Note: the PDK is modified. The flow below ran on ASAP7 with modified .lib files, in which the cells' delays, pin capacitances and power were randomly rescaled. The results are therefore not those of the original ASAP7. The other PDK files (.lef, .gds, wire RC) are unchanged.

### src/rtl/lc3b_types.sv
// Shared LC-3b types for the fetch stage: word type, fetch FSM states and
// the IF/ID pipeline register payload.
package lc3b_types;

    localparam int LC3B_WORD_W = 16;

    typedef logic [LC3B_WORD_W-1:0] lc3b_word;

    typedef enum logic [1:0] {
        IDLE   = 2'd0,
        FETCH  = 2'd1,
        HOLD   = 2'd2,
        SQUASH = 2'd3
    } fetch_state_t;

    typedef struct packed {
        logic     valid;
        lc3b_word ir;
        lc3b_word pc;
        lc3b_word npc;
    } if_id_t;

endpackage

### src/rtl/if_id_reg.sv
// IF/ID pipeline register: loads a full entry, or just drops the valid bit
// when flushed. Flush wins so a wrong-path entry can never be latched.
module if_id_reg
    import lc3b_types::*;
(
    input  logic   clk,
    input  logic   rst_n,
    input  logic   i_load,
    input  logic   i_flush,
    input  if_id_t i_d,
    output if_id_t o_q
);

    if_id_t r_q;

    always_ff @(posedge clk or negedge rst_n) begin
        if (!rst_n) begin
            r_q <= '0;
        end else if (i_flush) begin
            r_q.valid <= 1'b0;
        end else if (i_load) begin
            r_q <= i_d;
        end
    end

    assign o_q = r_q;

endmodule

### src/rtl/fetch_stage.sv
// LC-3b fetch stage: owns the PC, the I-cache read handshake and IF/ID.
// Redirects never move the address of an in-flight read; SQUASH absorbs it.
module fetch_stage
    import lc3b_types::*;
#(
    parameter int               WIDTH    = 16,
    parameter logic [WIDTH-1:0] RESET_PC = '0
) (
    input  logic             clk,
    input  logic             rst_n,
    output logic             icache_read,
    output logic [WIDTH-1:0] icache_address,
    input  logic             icache_resp,
    input  logic [WIDTH-1:0] icache_rdata,
    input  logic             decode_ready,
    input  logic             redirect_valid,
    input  logic [WIDTH-1:0] redirect_pc,
    output logic             if_valid,
    output logic [WIDTH-1:0] if_ir,
    output logic [WIDTH-1:0] if_pc,
    output logic [WIDTH-1:0] if_npc,
    output logic             icache_stall_int
);

    fetch_state_t r_state, w_nstate;
    lc3b_word     r_pc, w_npc;
    lc3b_word     r_target, w_ntarget;
    lc3b_word     r_buf_ir, r_buf_pc;
    lc3b_word     w_pc_inc, w_rpc;
    logic         w_free, w_ld, w_flush, w_buf_ld;
    if_id_t       w_d, w_q;

    assign w_pc_inc = r_pc + lc3b_word'(2);
    assign w_rpc    = redirect_pc & ~lc3b_word'(1);
    assign w_free   = decode_ready | ~w_q.valid;

    always_comb begin
        w_nstate  = r_state;
        w_npc     = r_pc;
        w_ntarget = r_target;
        w_ld      = 1'b0;
        w_flush   = 1'b0;
        w_buf_ld  = 1'b0;
        w_d       = '0;
        case (r_state)
            IDLE: begin
                w_nstate = FETCH;
                if (redirect_valid) w_npc = w_rpc;
            end
            FETCH: begin
                if (redirect_valid) begin
                    w_flush = 1'b1;
                    if (icache_resp) begin
                        w_npc = w_rpc;
                    end else begin
                        w_ntarget = w_rpc;
                        w_nstate  = SQUASH;
                    end
                end else if (icache_resp) begin
                    w_npc = w_pc_inc;
                    if (w_free) begin
                        w_ld = 1'b1;
                        w_d  = '{valid: 1'b1, ir: icache_rdata, pc: r_pc, npc: w_pc_inc};
                    end else begin
                        w_buf_ld = 1'b1;
                        w_nstate = HOLD;
                    end
                end else if (decode_ready) begin
                    w_flush = 1'b1;
                end
            end
            HOLD: begin
                if (redirect_valid) begin
                    w_flush  = 1'b1;
                    w_npc    = w_rpc;
                    w_nstate = FETCH;
                end else if (decode_ready) begin
                    w_ld     = 1'b1;
                    w_d      = '{valid: 1'b1, ir: r_buf_ir, pc: r_buf_pc,
                                 npc: r_buf_pc + lc3b_word'(2)};
                    w_nstate = FETCH;
                end
            end
            SQUASH: begin
                // The in-flight rdata is always discarded; only the target moves.
                if (redirect_valid) begin
                    w_flush   = 1'b1;
                    w_ntarget = w_rpc;
                    if (icache_resp) begin
                        w_npc    = w_rpc;
                        w_nstate = FETCH;
                    end
                end else if (icache_resp) begin
                    w_npc    = r_target;
                    w_nstate = FETCH;
                end
            end
            default: w_nstate = IDLE;
        endcase
    end

    always_ff @(posedge clk or negedge rst_n) begin
        if (!rst_n) begin
            r_state  <= IDLE;
            r_pc     <= RESET_PC;
            r_target <= '0;
            r_buf_ir <= '0;
            r_buf_pc <= '0;
        end else begin
            r_state  <= w_nstate;
            r_pc     <= w_npc;
            r_target <= w_ntarget;
            if (w_buf_ld) begin
                r_buf_ir <= icache_rdata;
                r_buf_pc <= r_pc;
            end
        end
    end

    if_id_reg u_if_id (
        .clk     (clk),
        .rst_n   (rst_n),
        .i_load  (w_ld),
        .i_flush (w_flush),
        .i_d     (w_d),
        .o_q     (w_q)
    );

    assign icache_read      = (r_state == FETCH) || (r_state == SQUASH);
    assign icache_address   = r_pc;
    assign icache_stall_int = icache_read & ~icache_resp;
    assign if_valid         = w_q.valid;
    assign if_ir            = w_q.ir;
    assign if_pc            = w_q.pc;
    assign if_npc           = w_q.npc;

endmodule

### config.mk
export PLATFORM = asap7
export DESIGN_NAME = fetch_stage
export DESIGN_NICKNAME = d
export VERILOG_FILES = /design/src/rtl/lc3b_types.sv /design/src/rtl/if_id_reg.sv /design/src/rtl/fetch_stage.sv
export SDC_FILE = /design/constraint.sdc
export NUM_CORES = 1
export LEC_CHECK = 0
export ABC_CLOCK_PERIOD_IN_PS = 480
export BUFFER_PORTS_ARGS = -buffer_cell BUFx2_ASAP7_75t_R
export CAP_MARGIN = 15
export CORE_ASPECT_RATIO = 1.4
export CORE_MARGIN = 1.5
export CORE_UTILIZATION = 57
export CORNER = TC
export DETAILED_ROUTE_END_ITERATION = 12
export PLACE_DENSITY = 0.91
export SETUP_SLACK_MARGIN = 15.0
export SLEW_MARGIN = 15
export SYNTH_ARGS = -nofsm -noshare
export SYNTH_HDL_FRONTEND = slang
export SYNTH_SLANG_ARGS = --single-unit
export TC_NLDM_LIB_FILES = /design/modified/asap7sc7p5t_AO_RVT_TT_nldm_211120.lib /design/modified/asap7sc7p5t_INVBUF_RVT_TT_nldm_220122.lib /design/modified/asap7sc7p5t_OA_RVT_TT_nldm_211120.lib /design/modified/asap7sc7p5t_SIMPLE_RVT_TT_nldm_211120.lib /design/modified/asap7sc7p5t_SEQ_RVT_TT_nldm_220123.lib
### constraint.sdc
# times in ps, capacitances in fF
create_clock -name clk -period 480 [get_ports clk]
set_input_delay 96 -clock clk [delete_from_list [all_inputs] [get_ports clk]]
set_output_delay 96 -clock clk [all_outputs]
set_load 2 [all_outputs]
### asap7_excerpts/config.mk
# From asap7/config.mk (excerpt)
# The design's config.mk overrides what is set with ?=.
export DONT_USE_CELLS          = *x1p*_ASAP7* *xp*_ASAP7*
export DONT_USE_CELLS          += SDF* ICG*
export PLACE_DENSITY ?= 0.60
export MIN_ROUTING_LAYER       ?= M2
export MIN_CLK_ROUTING_LAYER   ?= M4
export MAX_ROUTING_LAYER       ?= M7
### asap7_excerpts/tech.lef
# From asap7/lef/asap7_tech_1x_201209.lef (excerpt)
LAYER M2
  TYPE ROUTING ;
  DIRECTION HORIZONTAL ;
  WIDTH 0.018 ;
  PITCH 0.045 0.036 ;
END M2
LAYER M3
  TYPE ROUTING ;
  DIRECTION VERTICAL ;
  PITCH 0.036 ;
  WIDTH 0.018 ;
END M3
LAYER M4
  TYPE ROUTING ;
  DIRECTION HORIZONTAL ;
  PITCH 0.048 ;
  WIDTH 0.024 ;
END M4
LAYER M5
  TYPE ROUTING ;
  DIRECTION VERTICAL ;
  PITCH 0.048 ;
  WIDTH 0.024 ;
END M5
LAYER M6
  TYPE ROUTING ;
  DIRECTION HORIZONTAL ;
  PITCH 0.064 ;
  WIDTH 0.032 ;
END M6
LAYER M7
  TYPE ROUTING ;
  DIRECTION VERTICAL ;
  PITCH 0.064 ;
  WIDTH 0.032 ;
  TYPE ROUTING ;
  DIRECTION VERTICAL ;
END M7
# From asap7/lef/asap7sc7p5t_28_R_1x_220121a.lef (excerpt)
SITE asap7sc7p5t
  CLASS CORE ;
  SIZE 0.054 BY 0.270 ;
END asap7sc7p5t
### asap7_excerpts/setRC.tcl
# From asap7/setRC.tcl (excerpt)
# kohm/um and fF/um, for estimates until the routed wires are extracted.
set_layer_rc -layer M2 -resistance 4.62311E-02 -capacitance 1.84542E-01
set_layer_rc -layer M3 -resistance 3.63251E-02 -capacitance 1.53955E-01
set_layer_rc -layer M4 -resistance 2.03083E-02 -capacitance 1.89434E-01
set_layer_rc -layer M5 -resistance 1.93005E-02 -capacitance 1.71593E-01
set_layer_rc -layer M6 -resistance 1.18619E-02 -capacitance 1.76146E-01
set_layer_rc -layer M7 -resistance 1.25311E-02 -capacitance 1.47030E-01
set_wire_rc -signal -resistance 3.23151E-02 -capacitance 1.73323E-01
set_wire_rc -clock -resistance 5.13971E-02 -capacitance 1.44549E-01
### asap7_excerpts/modified/cells.lib
/* Modified .lib (not the original ASAP7 values) */
/* Excerpt of the modified library that the flow read. Cells: for some kinds of gate, the type with
   the most instances after synthesis (run 1). It also covers part of the worst setup path after
   synthesis (run 1). Some of that path's arcs have their delay table, with only the index points
   near the path's slews and loads. Where several tables fit an arc's edges, the slowest sets its
   delay; tables that set no delay on this path are left out. Further tables are examples, with
   their first few index points only. Units and nominal conditions, the same in each file, are given
   once. Everything else is left out. */
/* /design/modified/asap7sc7p5t_AO_RVT_TT_nldm_211120.lib (modified) */
library (asap7sc7p5t_AO_RVT_TT_nldm_211120) {
  delay_model : table_lookup;
  capacitive_load_unit (1,ff);
  leakage_power_unit : "1pW";
  time_unit : "1ps";
  voltage_unit : "1V";
  nom_voltage : 0.7;
  lu_table_template (delay_template_7x7_x1) {
    variable_1 : input_net_transition;
    variable_2 : total_output_net_capacitance;
  }
  power_lut_template (power_template_7x7_x1) {
    variable_1 : input_transition_time;
    variable_2 : total_output_net_capacitance;
  }
  cell (AO21x1_ASAP7_75t_R) {
    area : 0.08748;
    leakage_power () {
      value : 53.3865;
    }
    pin (Y) {
      direction : output;
      function : "(A1 * A2) + (B)";
      timing () {
        related_pin : "A1";
        timing_sense : positive_unate;
        timing_type : combinational;
        cell_rise (delay_template_7x7_x1) {
          index_1 ("5, 10");
          index_2 ("0.72, 1.44");
          values ( \
            "14.1359, 16.9105", \
            "15.0752, 17.8484" \
          );
        }
      }
      internal_power () {
        related_pin : "B";
        when : "(!A1 * !A2)";
        rise_power (power_template_7x7_x1) {
          index_1 ("5, 10, 20");
          index_2 ("0.72, 1.44");
          values ( \
            "0.121286, 0.126151", \
            "0.116294, 0.120884", \
            "0.111403, 0.115272" \
          );
        }
      }
    }
    pin (A1) {
      direction : input;
      capacitance : 0.722832;
    }
    pin (A2) {
      direction : input;
      capacitance : 0.741026;
    }
    pin (B) {
      direction : input;
      capacitance : 0.741958;
    }
  }
}
/* /design/modified/asap7sc7p5t_INVBUF_RVT_TT_nldm_220122.lib (modified) */
library (asap7sc7p5t_INVBUF_RVT_TT_nldm_211120) {
  lu_table_template (delay_template_7x7_x1) {
    variable_1 : input_net_transition;
    variable_2 : total_output_net_capacitance;
  }
  cell (BUFx2_ASAP7_75t_R) {
    area : 0.0729;
    leakage_power () {
      value : 81.8556;
    }
    pin (Y) {
      direction : output;
      function : "A";
      timing () {
        related_pin : "A";
        timing_sense : positive_unate;
        timing_type : combinational;
        cell_fall (delay_template_7x7_x1) {
          index_1 ("5, 10, 20");
          index_2 ("2.88, 5.76, 11.52, 23.04");
          values ( \
            "21.7329, 27.0483, 36.8233, 55.8466", \
            "23.4569, 28.773, 38.5485, 57.6067", \
            "27.0873, 32.3357, 42.2142, 61.263" \
          );
        }
      }
    }
    pin (A) {
      direction : input;
      capacitance : 0.721277;
    }
  }
  cell (BUFx3_ASAP7_75t_R) {
    area : 0.08748;
    pin (Y) {
      direction : output;
      function : "A";
      timing () {
        related_pin : "A";
        timing_sense : positive_unate;
        timing_type : combinational;
        cell_fall (delay_template_7x7_x1) {
          index_1 ("20, 40");
          index_2 ("5.76, 11.52, 23.04");
          values ( \
            "28.2525, 34.8209, 47.6334", \
            "34.7621, 41.5265, 54.2182" \
          );
        }
      }
    }
    pin (A) {
      direction : input;
      capacitance : 0.849947;
    }
  }
  cell (INVx1_ASAP7_75t_R) {
    area : 0.04374;
    leakage_power () {
      value : 24.5562;
    }
    pin (Y) {
      direction : output;
      function : "!A";
      timing () {
        related_pin : "A";
        timing_sense : negative_unate;
        timing_type : combinational;
        cell_rise (delay_template_7x7_x1) {
          index_1 ("5, 10, 20");
          index_2 ("0.72, 1.44, 2.88");
          values ( \
            "6.14736, 8.75871, 13.8622", \
            "7.74243, 10.3382, 15.4085", \
            "10.3179, 13.5891, 18.8365" \
          );
        }
      }
    }
    pin (A) {
      direction : input;
      capacitance : 0.626127;
    }
  }
}
/* /design/modified/asap7sc7p5t_OA_RVT_TT_nldm_211120.lib (modified) */
library (asap7sc7p5t_OA_RVT_TT_nldm_211120) {
  lu_table_template (delay_template_7x7_x1) {
    variable_1 : input_net_transition;
    variable_2 : total_output_net_capacitance;
  }
  cell (OA21x2_ASAP7_75t_R) {
    area : 0.10206;
    leakage_power () {
      value : 97.8021;
    }
    pin (Y) {
      direction : output;
      function : "(A1 * B) + (A2 * B)";
      timing () {
        related_pin : "B";
        timing_sense : positive_unate;
        timing_type : combinational;
        when : "(A1 * !A2)";
        cell_rise (delay_template_7x7_x1) {
          index_1 ("10, 20");
          index_2 ("1.44, 2.88, 5.76");
          values ( \
            "24.0908, 27.9506, 34.6632", \
            "26.494, 30.3476, 37.0481" \
          );
        }
      }
    }
    pin (A1) {
      direction : input;
      capacitance : 0.832026;
    }
    pin (A2) {
      direction : input;
      capacitance : 0.877337;
    }
    pin (B) {
      direction : input;
      capacitance : 0.858981;
    }
  }
}
/* /design/modified/asap7sc7p5t_SIMPLE_RVT_TT_nldm_211120.lib (modified) */
library (asap7sc7p5t_SIMPLE_RVT_TT_nldm_211120) {
  lu_table_template (delay_template_7x7_x1) {
    variable_1 : input_net_transition;
    variable_2 : total_output_net_capacitance;
  }
  power_lut_template (power_template_7x7_x1) {
    variable_1 : input_transition_time;
    variable_2 : total_output_net_capacitance;
  }
  cell (AND3x1_ASAP7_75t_R) {
    area : 0.08748;
    leakage_power () {
      value : 75.57;
    }
    pin (Y) {
      direction : output;
      function : "(A * B * C)";
      timing () {
        related_pin : "A";
        timing_sense : positive_unate;
        timing_type : combinational;
        cell_rise (delay_template_7x7_x1) {
          index_1 ("5, 10");
          index_2 ("0.72, 1.44, 2.88");
          values ( \
            "24.3126, 28.511, 35.6912", \
            "25.7509, 30.0019, 37.0995" \
          );
        }
      }
    }
    pin (A) {
      direction : input;
      capacitance : 0.642833;
    }
    pin (B) {
      direction : input;
      capacitance : 0.602786;
    }
    pin (C) {
      direction : input;
      capacitance : 0.601996;
    }
  }
  cell (NAND2x1_ASAP7_75t_R) {
    area : 0.08748;
    leakage_power () {
      value : 56.566;
    }
    pin (Y) {
      direction : output;
      function : "(!A) + (!B)";
      timing () {
        related_pin : "B";
        timing_sense : negative_unate;
        timing_type : combinational;
        cell_rise (delay_template_7x7_x1) {
          index_1 ("20, 40, 80");
          index_2 ("0.72, 1.44");
          values ( \
            "10.1144, 12.7527", \
            "13.5097, 17.1093", \
            "18.3561, 23.3293" \
          );
        }
      }
    }
    pin (A) {
      direction : input;
      capacitance : 1.33675;
    }
    pin (B) {
      direction : input;
      capacitance : 1.33695;
    }
  }
  cell (NOR2x1_ASAP7_75t_R) {
    area : 0.08748;
    leakage_power () {
      value : 41.0314;
    }
    pin (Y) {
      direction : output;
      function : "(!A * !B)";
      timing () {
        related_pin : "A";
        timing_sense : negative_unate;
        timing_type : combinational;
        cell_rise (delay_template_7x7_x1) {
          index_1 ("5, 10");
          index_2 ("0.72, 1.44, 2.88");
          values ( \
            "11.7751, 15.3347, 22.3472", \
            "13.6828, 17.2705, 24.3194" \
          );
        }
      }
      internal_power () {
        related_pin : "B";
        rise_power (power_template_7x7_x1) {
          index_1 ("5, 10, 20");
          index_2 ("0.72, 1.44, 2.88");
          values ( \
            "0.278259, 0.283712, 0.287631", \
            "0.269437, 0.277828, 0.280156", \
            "0.26338, 0.267851, 0.272819" \
          );
        }
      }
    }
    pin (A) {
      direction : input;
      capacitance : 1.05143;
    }
    pin (B) {
      direction : input;
      capacitance : 1.06804;
    }
  }
  cell (OR2x2_ASAP7_75t_R) {
    area : 0.08748;
    pin (Y) {
      direction : output;
      function : "(A) + (B)";
      timing () {
        related_pin : "B";
        timing_sense : positive_unate;
        timing_type : combinational;
        cell_fall (delay_template_7x7_x1) {
          index_1 ("5, 10, 20");
          index_2 ("1.44, 2.88, 5.76");
          values ( \
            "17.9648, 20.6823, 25.1627", \
            "19.038, 21.7428, 26.2414", \
            "21.5841, 24.2894, 28.7918" \
          );
        }
      }
    }
    pin (A) {
      direction : input;
      capacitance : 0.613128;
    }
    pin (B) {
      direction : input;
      capacitance : 0.630124;
    }
  }
  cell (OR3x1_ASAP7_75t_R) {
    area : 0.08748;
    leakage_power () {
      value : 46.4297;
    }
    pin (Y) {
      direction : output;
      function : "(A) + (B) + (C)";
    }
    pin (A) {
      direction : input;
      capacitance : 0.715726;
    }
    pin (B) {
      direction : input;
      capacitance : 0.669205;
    }
    pin (C) {
      direction : input;
      capacitance : 0.669551;
    }
  }
  cell (OR5x1_ASAP7_75t_R) {
    area : 0.11664;
    pin (Y) {
      direction : output;
      function : "(A) + (B) + (C) + (D) + (E)";
      timing () {
        related_pin : "E";
        timing_sense : positive_unate;
        timing_type : combinational;
        cell_fall (delay_template_7x7_x1) {
          index_1 ("20, 40");
          index_2 ("0.72, 1.44");
          values ( \
            "38.2477, 41.8233", \
            "40.7999, 44.3863" \
          );
        }
      }
    }
    pin (A) {
      direction : input;
      capacitance : 0.62516;
    }
    pin (B) {
      direction : input;
      capacitance : 0.568297;
    }
    pin (C) {
      direction : input;
      capacitance : 0.566287;
    }
    pin (D) {
      direction : input;
      capacitance : 0.56705;
    }
    pin (E) {
      direction : input;
      capacitance : 0.612192;
    }
  }
  cell (TIEHIx1_ASAP7_75t_R) {
    area : 0.04374;
    leakage_power () {
      value : 0.394575;
    }
    pin (H) {
      direction : output;
      function : "1";
    }
  }
  cell (XNOR2x2_ASAP7_75t_R) {
    area : 0.16038;
    leakage_power () {
      value : 127.73;
    }
    pin (Y) {
      direction : output;
      function : "(A * B) + (!A * !B)";
      timing () {
        related_pin : "A";
        timing_sense : positive_unate;
        timing_type : combinational;
        when : "B";
        cell_rise (delay_template_7x7_x1) {
          index_1 ("5, 10, 20");
          index_2 ("1.44, 2.88, 5.76");
          values ( \
            "21.4503, 25.0704, 31.2872", \
            "22.5813, 26.2009, 32.4189", \
            "24.7835, 28.391, 34.5859" \
          );
        }
      }
    }
    pin (A) {
      direction : input;
      capacitance : 1.02129;
    }
    pin (B) {
      direction : input;
      capacitance : 0.987365;
    }
  }
}
/* /design/modified/asap7sc7p5t_SEQ_RVT_TT_nldm_220123.lib (modified) */
library (asap7sc7p5t_SEQ_RVT_TT_nldm_220123) {
  lu_table_template (delay_template_7x7) {
    variable_1 : input_net_transition;
    variable_2 : total_output_net_capacitance;
  }
  power_lut_template (passive_power_template_7x1) {
    variable_1 : input_transition_time;
  }
  cell (DFFASRHQNx1_ASAP7_75t_R) {
    area : 0.37908;
    leakage_power () {
      value : 147.163;
    }
    pin (QN) {
      direction : output;
      function : "IQN";
      timing () {
        related_pin : "CLK";
        timing_sense : non_unate;
        timing_type : rising_edge;
        cell_rise (delay_template_7x7) {
          index_1 ("5, 10");
          index_2 ("0.72, 1.44");
          values ( \
            "45.6445, 50.2606", \
            "47.1795, 51.7941" \
          );
        }
      }
    }
    pin (CLK) {
      direction : input;
      capacitance : 0.675833;
      internal_power () {
        when : "(!D * !RESETN * !SETN * !QN)";
        rise_power (passive_power_template_7x1) {
          index_1 ("5, 10, 20");
          values ( \
            "0.38183, 0.377674, 0.370696" \
          );
        }
      }
    }
    pin (D) {
      direction : input;
      capacitance : 0.820051;
    }
    pin (RESETN) {
      direction : input;
      capacitance : 1.08009;
    }
    pin (SETN) {
      direction : input;
      capacitance : 1.576;
    }
    ff (IQN,IQNN) {
      clear : "!SETN";
      clocked_on : "CLK";
      next_state : "!D";
      preset : "!RESETN";
    }
  }
}
# results with the modified .lib
## After elaboration in Yosys (flattened, before gate mapping)

Cells that the tools add are included.

| storage, ports and cells | value |
|---|---|
| input bits | 37 |
| logic and storage cells | 79 |
| output and inout bits | 67 |
| flip-flop bits (word level) | 115 |

| cells by class | value |
|---|---|
| equal/unequal tests | 13 |
| bitwise gates (word level) | 5 |
| add/sub/neg operators | 2 |
| reductions and logical operators | 10 |
| mux-type cells | 40 |

Operator list:

| operator | count |
|---|---|
| 49-bit two-way mux | 6 |
| 16-bit two-way mux | 8 |
| 49-bit case mux with 2 select lines | 1 |
| 16-bit case mux with 3 select lines | 1 |
| 16-bit by 2-bit adder with 16-bit output (second input constant) | 2 |
| 16-bit case mux with 2 select lines | 1 |
| 3-bit != test (second input constant) | 5 |
| 2-bit two-way mux | 7 |
| 1-bit two-way mux | 13 |
| 2-bit != test (second input constant) | 4 |
| 2-bit case mux with 4 select lines | 1 |
| 5-bit AND reduction | 1 |
| 2-bit equality test (second input constant) | 2 |
| 1-bit case mux with 2 select lines | 2 |
| 4-bit AND reduction | 1 |
| 2-bit nonzero test | 2 |
| 2-bit OR reduction | 2 |
| 1-bit inverter | 3 |
| 3-bit AND reduction | 1 |
| 2-bit by 1-bit equality test with 1-bit output (second input constant) | 1 |
| 2-bit logical NOT | 1 |
| 2-bit by 1-bit != test with 1-bit output (second input constant) | 1 |
| 2-bit AND reduction | 1 |
| 1-bit bitwise AND | 1 |
| other kinds (2) | 2 |

## Depth between registers and ports, before layout

Gate-level depths: netlist (run 1).

| logic depth | value |
|---|---|
| depth in word-level cells | 8 |
| mapped depth | 8 |
| gate-level depth less buffers | 5 |

## Cells and area by module

From an unflattened synthesis (run 1), not the netlist that was laid out.

| unflattened totals | value |
|---|---|
| cells, all modules | 646 |
| area total of the unflattened synthesis | 91.810 µm² |

By module, submodules not included:

| module | area an instance (µm²) | instances | sequential area each (µm²) | cells each |
|---|---|---|---|---|
| fetch_stage | 59.618 | 1 | 24.640 | 431 |
| if_id_reg | 32.193 | 1 | 18.575 | 215 |

## Least setup slack after synthesis (run 1)

Ideal clock, no wire load.

| timing path | value |
|---|---|
| path type | input -> register |
| start | input decode_ready |
| end | register r_buf_pc[8] |
| slack | 176.5 ps |
| data arrival time | 285.8 ps |
| setup time | 17.7 ps |
| required time | 462.3 ps |
| cell stages on the path | 7 |
| buffers on the path | 3 |
| path through | OR2x2 -> BUFx2 -> OR5x1 -> BUFx2 -> BUFx3 -> NAND2x1 -> OA21x2 |

| on the way | value |
|---|---|
| cells in the longest elaborated chain, start to end | 5 |

Ends and longest elaborated chain:

| what | RTL line | text |
|---|---|---|
| start: declaration | fetch_stage.sv:15 | `input logic decode_ready,` |
| 1-bit OR | fetch_stage.sv:35 | `assign w_free = decode_ready \| ~w_q.valid;` |
| 1-bit two-way mux | fetch_stage.sv:61 | `if (w_free) begin` |
| 1-bit two-way mux | fetch_stage.sv:59 | `end else if (icache_resp) begin` |
| 1-bit two-way mux | fetch_stage.sv:51 | `if (redirect_valid) begin` |
| 1-bit two-way mux | fetch_stage.sv:45 | `case (r_state)` |
| end signal: assignment | fetch_stage.sv:115 | `r_buf_pc <= r_pc;` |
| end: declaration | fetch_stage.sv:28 | `lc3b_word r_buf_ir, r_buf_pc;` |

Every way passes these cells.
A chain may end at the register's enable or synchronous reset.

## Final worst setup path (run 1)

| timing path | value |
|---|---|
| start | register r_state[0] |
| end | output icache_stall_int |

| on the way | value |
|---|---|
| cells in the longest elaborated chain, start to end | 3 |
| elaborated cells between the ends (all ways) | 4 |
| classes of those cells | 2 x eq/ne; 1 x bitwise; 1 x reduce/logical |

Ends and longest elaborated chain:

| what | RTL line | text |
|---|---|---|
| start: declaration | fetch_stage.sv:25 | `fetch_state_t r_state, w_nstate;` |
| start signal: assignment | fetch_stage.sv:110 | `r_state <= w_nstate;` |
| 2-bit by 1-bit equality test with 1-bit output or 2-bit equality test (tied branches) | fetch_stage.sv:129 | `assign icache_read = (r_state == FETCH) \|\| (r_state == SQUASH);` |
| 1-bit logical OR (*) | fetch_stage.sv:129 |  |
| 1-bit bitwise AND (*) | fetch_stage.sv:131 | `assign icache_stall_int = icache_read & ~icache_resp;` |
| end: declaration | fetch_stage.sv:22 | `output logic icache_stall_int` |

Every way passes the cells marked *; elsewhere a longest branch is shown, timed or not.

## The excerpt's cells in the synthesized netlist (run 1)

Instances and area:

| cell type | count | total area (µm²) |
|---|---|---|
| DFFASRHQNx1 | 113 | 42.836 |
| INVx1 | 83 | 3.630 |
| AO21x1 | 75 | 6.561 |
| NOR2x1 | 52 | 4.549 |
| NAND2x1 | 29 | 2.537 |
| BUFx2 | 28 | 2.041 |
| OA21x2 | 23 | 2.347 |
| OR3x1 | 18 | 1.575 |
| AND3x1 | 13 | 1.137 |
| BUFx3 | 13 | 1.137 |
| OR2x2 | 9 | 0.787 |
| XNOR2x2 | 6 | 0.962 |
| OR5x1 | 4 | 0.467 |
| TIEHIx1 | 1 | 0.044 |
| other types (21) | 119 | 15.863 |
| total | 586 | 86.474 |

## Slew, load and delay along the worst setup path after synthesis (run 1)

Ideal clock, no wire load.

| start of the path | value |
|---|---|
| path type | input -> register |
| arrival at the input port | 96.0 ps |

Arc by arc:

| cell type | timing arc | edge in and out | input slew (ps) | load (fF) | cell delay (ps) |
|---|---|---|---|---|---|
| OR2x2 | B->Y | fall->fall | 0.0 | 0.72 | 15.5 |
| BUFx2 | A->Y | fall->fall | 7.3 | 7.59 | 31.0 |
| OR5x1 | E->Y | fall->fall | 29.9 | 0.72 | 39.5 |
| BUFx2 | A->Y | fall->fall | 12.8 | 5.09 | 28.5 |
| BUFx3 | A->Y | fall->fall | 21.7 | 13.37 | 37.5 |
| NAND2x1 | B->Y | fall->rise | 34.5 | 0.86 | 13.2 |
| OA21x2 | B->Y | rise->rise | 18.9 | 0.82 | 24.6 |

| end of the path | value |
|---|---|
| data arrival time | 285.8 ps |
| required time | 462.3 ps |
| slack | 176.5 ps |

# results with the modified .lib
==> results.cfg, run 1 <==
[outcome]
status = finished clean

[worst_setup_path]
cpPeakStageDelay_ps = 110
r2r_end = u_if_id.o_q[11]$_DFFE_PN0P_
path_delay_family = flip-flops
rrSetupSlack_ps = 95
crit_chain = NOR2x1 > BUFx2
crit_path_end_kind = output pin
setup.worst_path.class = reg2out
crit_required_ps = 384
startpoint = r_state[0]$_DFFE_PN0P_
timing.rr.start = r_state[0]$_DFFE_PN0P_
critical_path_buf_inv_count = 1
worstPathArrival_ps = 329
critPathSlowestCell = DFFASRHQNx1
worst_setup_path_start_kind = flop
path_max_fanout = 17
critical_path_depth = 2
reg2reg_depth = 5
crit_end = icache_stall_int

[detailed_routing]
wl_per_cell_um = 2.08
viasPerCell = 7.12
routed_wl_um = 1880
num_vias = 6418
ant_nets = 0
drt_iter0_drc = 220
drc = 0
first_pass_iters = 4

[clock_network]
cts.sinks = 113
cts-hold-fix-buffers = 0
cts_tree = built
h-tree-depth = 4
cts_resized = 0
path_clk_slew_ps = 19
cts_buffer_depth = 2
numCtsBuffers = 17
cts-root-buf = BUFx4
clock_latency_ps = 97
post_cts.repair.setup_buffers = 0

[grt]
grtUsageTotal_pct = 9.66
gr-total-overflow = 0
grt_max_degree = 55
grt_pass1_wl_um = 2970
grt_pass1_vias = 5887

[logic_synthesis]
synth_common_cells = DFFASRHQNx1, INVx1, AO21x1
yosys.area.top_type = DFFASRHQNx1
synth-adder-area-share_pct = 0
synth_top_area_share_pct = 49.5
synth_area_leaders = DFFASRHQNx1, AO21x1, NOR2x1
synthSimpleGateAreaFrac_pct = 15.0
yosysWarningCount = 1
synth_cells = 586
synth_comb_area_leader = compound AO/OA/AOI/OAI gates
yosysMostFrequentCell = DFFASRHQNx1
synth_area_per_cell_um2 = 0.148
yosys_most_used_dff = DFFASRHQNx1
seq_area_frac_synth_pct = 49.5
synth_area_um2 = 86.5
synth_cell_types = 35
synthXorXnorAreaFrac_pct = 2.43
async_flop_share_pct = 100
ys_ff_latch = 113
synth-compound-area-share_pct = 24.3

[timing]
min_period_ps = 425
rsz0062_at_grt = false
finalSetupViolations = 0
skew_ps = 8.41
drv_slew = 0
tns_ps = 0
max_freq_ghz = 2.36
post-route-period-util_pct = 88.4
setup_ws_ps = 55.5
relSlewSlack_pct = 30.2
worst_slew_pin_slew_ps = 223
finalHoldViolCount = 0

[job]
drv_cap = 0

[floorplanning]
core_area_um2 = 148
die_x_um = 13.4
die_area_um2 = 236
rows = 53
initial_utilization_pct = 58.3
ios = 104
die_h_um = 17.6

[placement]
port_buffers = 102
gp_congestion = 0.582
post-place-cells = 870
dp_hpwl_um = 1400
pre_cts_slack_ps = 87.3

[final_layout]
fill_cells = 710
final_util_pct = 70.2
syn_to_final_growth_pct = 20.4
num_antenna_cells = 0
instances_no_fill = 902
layout.nets = 820
layout-drive-gt1-share_pct = 26.3

[worst_hold_path]
hold_path_class = in2reg

[power]
powerDensity_mw_per_mm2 = 13500
p_leak_nw = 35.4
ir_worst_vdd_mv = 6.40
p_total_mw = 1.41
[cells in the final DEF (no fill, tap or decap), drive strengths merged, types with 8 or more instances in the layout]
cell type / netlist / layout
AND3: 14 / 14
AO21: 75 / 75
AO22: 10 / 10
AO221: 23 / 23
AO222: 8 / 8
AO32: 14 / 14
BUF: 45 / 133
DFFASRHQN: 113 / 113
INV: 85 / 95
NAND2: 30 / 30
NOR2: 52 / 52
OA21: 23 / 23
OAI21: 9 / 9
OAI22: 19 / 19
OR2: 9 / 9
OR3: 18 / 18
TIEHI: 1 / 113
[per-layer routing]
layer	up-vias	routed length (um)	global-route usage, %
M7	-	0	0
M3	549	990	21.0
M6	0	0	0
M4	82	219	2.83
M2	3493	590	20.2
M5	0	75	3.03
M1	2294	-	-
[worst min path at each step]
stage | from | end | slack, ps | depth (start not counted)
2_1_floorplan | u_if_id.o_q[13]$_DFFE_PN0P_ | u_if_id.o_q[13]$_DFFE_PN0P_ | 68 | 2
6_report | redirect_pc[14] | r_target[14]$_DFFE_PN0P_ | 21 | 2
4_1_cts | redirect_pc[14] | r_target[14]$_DFFE_PN0P_ | 20 | 2
3_3_place_gp | u_if_id.o_q[22]$_DFFE_PN0P_ | u_if_id.o_q[22]$_DFFE_PN0P_ | 63 | 2
5_1_grt | redirect_pc[14] | r_target[14]$_DFFE_PN0P_ | 17 | 2
3_5_place_dp | u_if_id.o_q[3]$_DFFE_PN0P_ | u_if_id.o_q[3]$_DFFE_PN0P_ | 62 | 2
[flip-flops by register name (all words and copies together) (netlist names)]
| name | count |
|---|---|
| r_state | 2 |
| r_buf_pc | 16 |
| r_buf_ir | 16 |
| u_if_id.o_q | 48 |
| icache_address | 16 |
| r_target | 15 |
[stage by stage]
step | hold WS [ps] | area [um^2]
final | 20.9 | 104
after global routing | 16.9 | 104
after CTS | 20.1 | 104
after detailed placement | 62.1 | 99.3
after global placement | 62.8 | 99.3
after floorplan | 67.6 | 91.4
[logic make-up after synthesis]
group                     after synthesis
and+or+nand+nor                       143
other                                   1
AOI/OAI and AO/OA                     186
DFF                                   113
buffers and inverters                 130
xor gates and xnor gates               13
[power by group]
part | internal, mW | switching [mW] | leakage, nW
Sequential | 0.520 | 0.0961 | 10.0
Clock | 0.211 | 0.160 | 3.93
Combinational | 0.222 | 0.198 | 21.5
[area by class of cell]
class	instances	area, um^2	share of cell area, %
repair buffers	111	8.54	8.20
tie cells	113	4.94	4.75
inverters	85	3.75	3.60
clock buffers	22	3.91	3.75
clock inverters	10	0.933	0.896
well taps	106	3.09	2.97
flip-flops and latches	113	42.8	41.1
multi-input cells	342	36.1	34.7
Note: power is estimated with default switching activity, not from simulation.
==> run 2: changes to the inputs <==
ABC_AREA = 1   (was not set)
CORE_MARGIN = not set   (was 1.5)
# results with the modified .lib
==> results.cfg, run 2 <==
[outcome]
status = finished clean

[detailed_routing]
drt_iter0_drc = 170
drc = 0
routed_wl_um = 2120
ant_nets = 0
viasPerCell = 6.85
first_pass_iters = 4
wl_per_cell_um = 2.02
num_vias = 7179

[logic_synthesis]
synth_area_leaders = DFFASRHQNx1, AO21x1, NOR2x1
async_flop_share_pct = 100
synth_top_area_share_pct = 44.1
synth_cells = 716
synth_cell_types = 36
yosys.area.top_type = DFFASRHQNx1
synth_common_cells = INVx1, DFFASRHQNx1, AO21x1
seq_area_frac_synth_pct = 44.1
synth_area_per_cell_um2 = 0.136
yosysMostFrequentCell = INVx1
yosysWarningCount = 1
yosys_most_used_dff = DFFASRHQNx1
ys_ff_latch = 113
synth_area_um2 = 97.0

[placement]
dp_hpwl_um = 1550
port_buffers = 102
gp_congestion = 0.587
pre_cts_slack_ps = 90.7

[worst_setup_path]
rrSetupSlack_ps = 146
crit_path_end_kind = output pin
r2r_end = u_if_id.o_q[8]$_DFFE_PN0P_
timing.rr.start = r_state[0]$_DFFE_PN0P_
critical_path_depth = 3
crit_end = icache_stall_int
cpPeakStageDelay_ps = 60
worst_setup_path_start_kind = flop
reg2reg_depth = 8
path_max_fanout = 19
critical_path_buf_inv_count = 2
startpoint = r_state[0]$_DFFE_PN0P_
critPathSlowestCell = DFFASRHQNx1
crit_required_ps = 384
path_delay_family = buffers and inverters
crit_chain = BUFx3 > NOR2x1 > BUFx2
setup.worst_path.class = reg2out
worstPathArrival_ps = 305

[timing]
worst_slew_pin_slew_ps = 148
min_period_ps = 401
setup_ws_ps = 79.0
hold_slack_ps = 17.4
tns_ps = 0
drv_slew = 0
finalHoldViolCount = 0
skew_ps = 7.80
rsz0062_at_grt = false
post-route-period-util_pct = 83.5
relSlewSlack_pct = 53.8
finalSetupViolations = 0
max_freq_ghz = 2.49

[clock_network]
numCtsBuffers = 17
cts_buffer_depth = 2
cts-root-buf = BUFx4
clock_latency_ps = 98
cts.sinks = 113
h-tree-depth = 4
path_clk_slew_ps = 21
cts-hold-fix-buffers = 0
cts_tree = built
post_cts.repair.setup_buffers = 0
cts_resized = 0

[floorplanning]
ios = 104
core_area_um2 = 166
initial_utilization_pct = 58.6
die_x_um = 13.0
rows = 56
die_area_um2 = 227
die_h_um = 17.4

[final_layout]
largest_reg_flops = 48
syn_to_final_growth_pct = 21.3
fill_cells = 760
mostFrequentLayoutCell = INVx1
layout.nets = 960
num_antenna_cells = 0
final_cell_mix = INVx1, DFFASRHQNx1, TIEHIx1
layout-drive-gt1-share_pct = 20.7

[grt]
grt_pass1_vias = 6738
grt_max_degree = 65
grtUsageTotal_pct = 11.6
gr-total-overflow = 0
grt_pass1_wl_um = 3310

[job]
drv_cap = 0

[worst_hold_path]
hold_path_class = in2reg

[power]
p_leak_nw = 40.0
powerDensity_mw_per_mm2 = 18000
p_total_mw = 2.12
ir_worst_vdd_mv = 8.92
==> run 2: changes by cell type after synthesis, sizes merged, moves of 19 or more <==
cell	before	now
AOI21	3	35
AO221	23	4
INV	85	129
NAND2	30	61
NAND3	0	28
AO21	75	98
NOR2	52	84
==> run 2: metal layers <==
metal  vias up  wire length (um)  GRT usage, %  part of all wire, %
M1        2644                 -             -                    -
M2        3827               615          24.1                   29
M3         606              1120          25.2                   53
M4         102               283          3.48                   13
M5           0               106          3.94                  5.0
M6           0                 0             0                    0
M7           -                 0             0                    0
==> run 2: area by class of cell <==
cell class,count,area (um^2),area share [%]
well taps,112,3.27,2.78
flip-flops and latches,113,42.8,36.4
inverters,129,5.85,4.97
multi-input cells,438,45.1,38.3
clock buffers,17,3.37,2.86
tie cells,113,4.94,4.20
repair buffers,111,8.49,7.21
clock inverters,15,3.86,3.28
==> run 2: stage by stage <==
step                util [%]  instance area, um^2  instances
detailed placement      66.6                  110       1016
CTS                     71.0                  118       1048
global placement        66.6                  110       1016
finish                  71.0                  118       1048
floorplan                  -                  102        828
global route            71.0                  118       1048
==> run 2: cells by family (layout without fill, tap and decap cells) <==
kind of cell           count (synthesis)  in the layout  synth area share, %
XOR/XNOR                               7              7                 1.16
flip-flops                           113            113                 44.1
AND/OR/NAND/NOR                      228            228                 23.1
other                                  1            113               0.0451
AO/OA/AOI/OAI                        203            203                 22.2
buffers and inverters                164            272                 9.36
==> run 2: report_power, final <==
group          total [mW]  internal [mW]  switching, mW
Combinational       0.897          0.400          0.497
Clock               0.419          0.216          0.203
Sequential          0.801          0.667          0.134
Total                2.12           1.28          0.834
==> run 2: worst min-delay path by stage <==
stage                             startpoint                            end  slack, ps  cells past startpoint
2_1_floorplan  icache_address[0]$_DFFE_PN0P_  icache_address[0]$_DFFE_PN0P_         58                      1
3_3_place_gp     u_if_id.o_q[38]$_DFFE_PN0P_    u_if_id.o_q[38]$_DFFE_PN0P_         62                      2
3_5_place_dp     u_if_id.o_q[35]$_DFFE_PN0P_    u_if_id.o_q[35]$_DFFE_PN0P_         62                      2
4_1_cts                     icache_rdata[10]       r_buf_ir[10]$_DFFE_PN0P_         16                      2
5_1_grt                     icache_rdata[10]       r_buf_ir[10]$_DFFE_PN0P_         13                      2
6_report                    icache_rdata[10]       r_buf_ir[10]$_DFFE_PN0P_         17                      2
==> run 2: worst register-to-register path, delay by kind of cell (launching register included) <==
kind	cells	stage delay, ps
AND/OR/NAND/NOR	5	170
buffers and inverters	2	70
flip-flops	1	60
AO/OA/AOI/OAI	1	15
==> run 3: changes to the inputs <==
ABC_CLOCK_PERIOD_IN_PS = 353   (was 480)
CORE_UTILIZATION = 53   (was 57)
PLACE_DENSITY = 0.89   (was 0.91)
clock period = 353 ps   (was 480 ps; I/O delays follow)
# results with the modified .lib
==> results.cfg, run 3 (synthesized netlist as in run 2, its figures left out) <==
[clock_network]
numCtsBuffers = 17
cts_tree = built
path_clk_slew_ps = 17
h-tree-depth = 4
clock_latency_ps = 96
cts.sinks = 113
cts_buffer_depth = 2
cts-root-buf = BUFx4

[worst_setup_path]
critPathSlowestCell = DFFASRHQNx1
timing.rr.start = r_state[1]$_DFFE_PN0P_
worstPathArrival_ps = 260
r2r_end = r_buf_ir[12]$_DFFE_PN0P_
crit_path_end_kind = output pin
worst_setup_path_start_kind = flop
reg2reg_depth = 6
path_max_fanout = 19
setup.worst_path.class = reg2out
crit_chain = BUFx10 > NOR2x2 > BUFx2
rrSetupSlack_ps = 37
crit_required_ps = 282
cpPeakStageDelay_ps = 61

[timing]
finalSetupViolations = 0
worst_slew_pin_slew_ps = 138
relSlewSlack_pct = 56.8
tns_ps = 0
max_freq_ghz = 3.03
skew_ps = 7.10
finalHoldViolCount = 0
post-route-period-util_pct = 93.6
rsz0062_at_grt = false
drv_slew = 0
min_period_ps = 330

[final_layout]
multi_input_area_um2 = 45.1
layout-drive-gt1-share_pct = 23.9
layout.nets = 999
ff_latch_area_um2 = 42.8
largest_reg_flops = 48
num_antenna_cells = 0
fill_cells = 945
instances_no_fill = 1092
mostFrequentLayoutCell = BUFx2
final_area_um2 = 119
syn_to_final_growth_pct = 22.5
final_cell_mix = BUFx2, INVx1, DFFASRHQNx1, TIEHIx1, AO21x1

[grt]
grt_pass1_wl_um = 3360
gr-total-overflow = 0
grt_pass1_vias = 6849
grt_max_degree = 65
grtUsageTotal_pct = 10.9

[outcome]
status = finished clean

[power]
powerDensity_mw_per_mm2 = 23800
ir_worst_vdd_mv = 5.90
p_total_mw = 2.83
p_leak_nw = 41.6

[detailed_routing]
routed_wl_um = 2100
drc = 0
num_vias = 7374
ant_nets = 0
drt_iter0_drc = 128
top_layer_used = M5
wl_per_cell_um = 1.93
first_pass_iters = 4
wl_m3_um = 1100
wl_m4_um = 256
wl_m2_um = 654
viasPerCell = 6.75

[worst_hold_path]
hold_path_depth = 3
hold_path_class = in2reg
hold_end = r_buf_ir[10]$_DFFE_PN0P_
min_from = icache_rdata[10]

[placement]
port_buffers = 102
dp_hpwl_um = 1590
gp_congestion = 0.583
post-place-cells = 1028
postPlaceCellArea_um2 = 111

[floorplanning]
core_area_um2 = 182
die_h_um = 18.0
initial_utilization_pct = 53.5
ios = 104
rows = 59
die_area_um2 = 242
die_x_um = 13.4

[job]
drv_cap = 0
## run 3: changes by cell type in the layout (fill, tap and decap cells not counted), sizes merged
cell and delta:
CKINVDC -8, INV +3, BUF +43
## run 3: final cells by class
type	count	area share, %
clock buffers	21	3.15
clock inverters	10	0.994
flip-flops and latches	113	36.0
repair buffers	150	9.86
inverters	129	4.92
well taps	118	2.89
multi-input cells	438	38.0
tie cells	113	4.16
## run 3: through the flow
stage / utilization [%] / setup slack (ps) / hold WS, ps
floorplan: - / 87.7 / 51.8
global placement: 61.4 / 45.1 / 62.2
detailed placement: 61.4 / 43.0 / 62.6
CTS: 65.4 / 18.9 / 2.23
global route: 65.5 / 17.3 / 8.49
finish: 65.5 / 22.7 / 13.3
## run 3: worst max-delay path by stage
stage	startpoint	end	cells after the start
floorplan	r_buf_pc[1]$_DFFE_PN0P_	u_if_id.o_q[12]$_DFFE_PN0P_	7
global placement	redirect_valid	u_if_id.o_q[12]$_DFFE_PN0P_	8
detailed placement	redirect_valid	u_if_id.o_q[8]$_DFFE_PN0P_	9
CTS	r_state[0]$_DFFE_PN0P_	icache_stall_int	3
global route	r_state[0]$_DFFE_PN0P_	icache_stall_int	3
finish	r_state[0]$_DFFE_PN0P_	icache_stall_int	3
## run 3: repair_timing
item	in CTS	in global routing
gates resized for setup	1	1
endpoints found under the hold margin	31	3
hold buffers	31	1
endpoints found under the setup margin	1	1
setup buffers	0	1
## run 3: report_power, final
part | internal (mW) | switching (mW) | total [mW]
sequential | 0.909 | 0.180 | 1.09
clock | 0.279 | 0.218 | 0.497
combinational | 0.562 | 0.682 | 1.24
total | 1.75 | 1.08 | 2.83
## run 3: critical path, delay by kind of cell (launching register included)
kind          cells  cell delay [ps]
buf+inv           2               66
simple gates      1               29
flops             1               61
## run 3: per-layer routing
layer / up-vias / track usage, %
M1: 2721 / -
M2: 3964 / 23.3
M3: 588 / 23.4
M4: 101 / 2.82
M5: 0 / 3.75
M6: 0 / 0
M7: - / 0
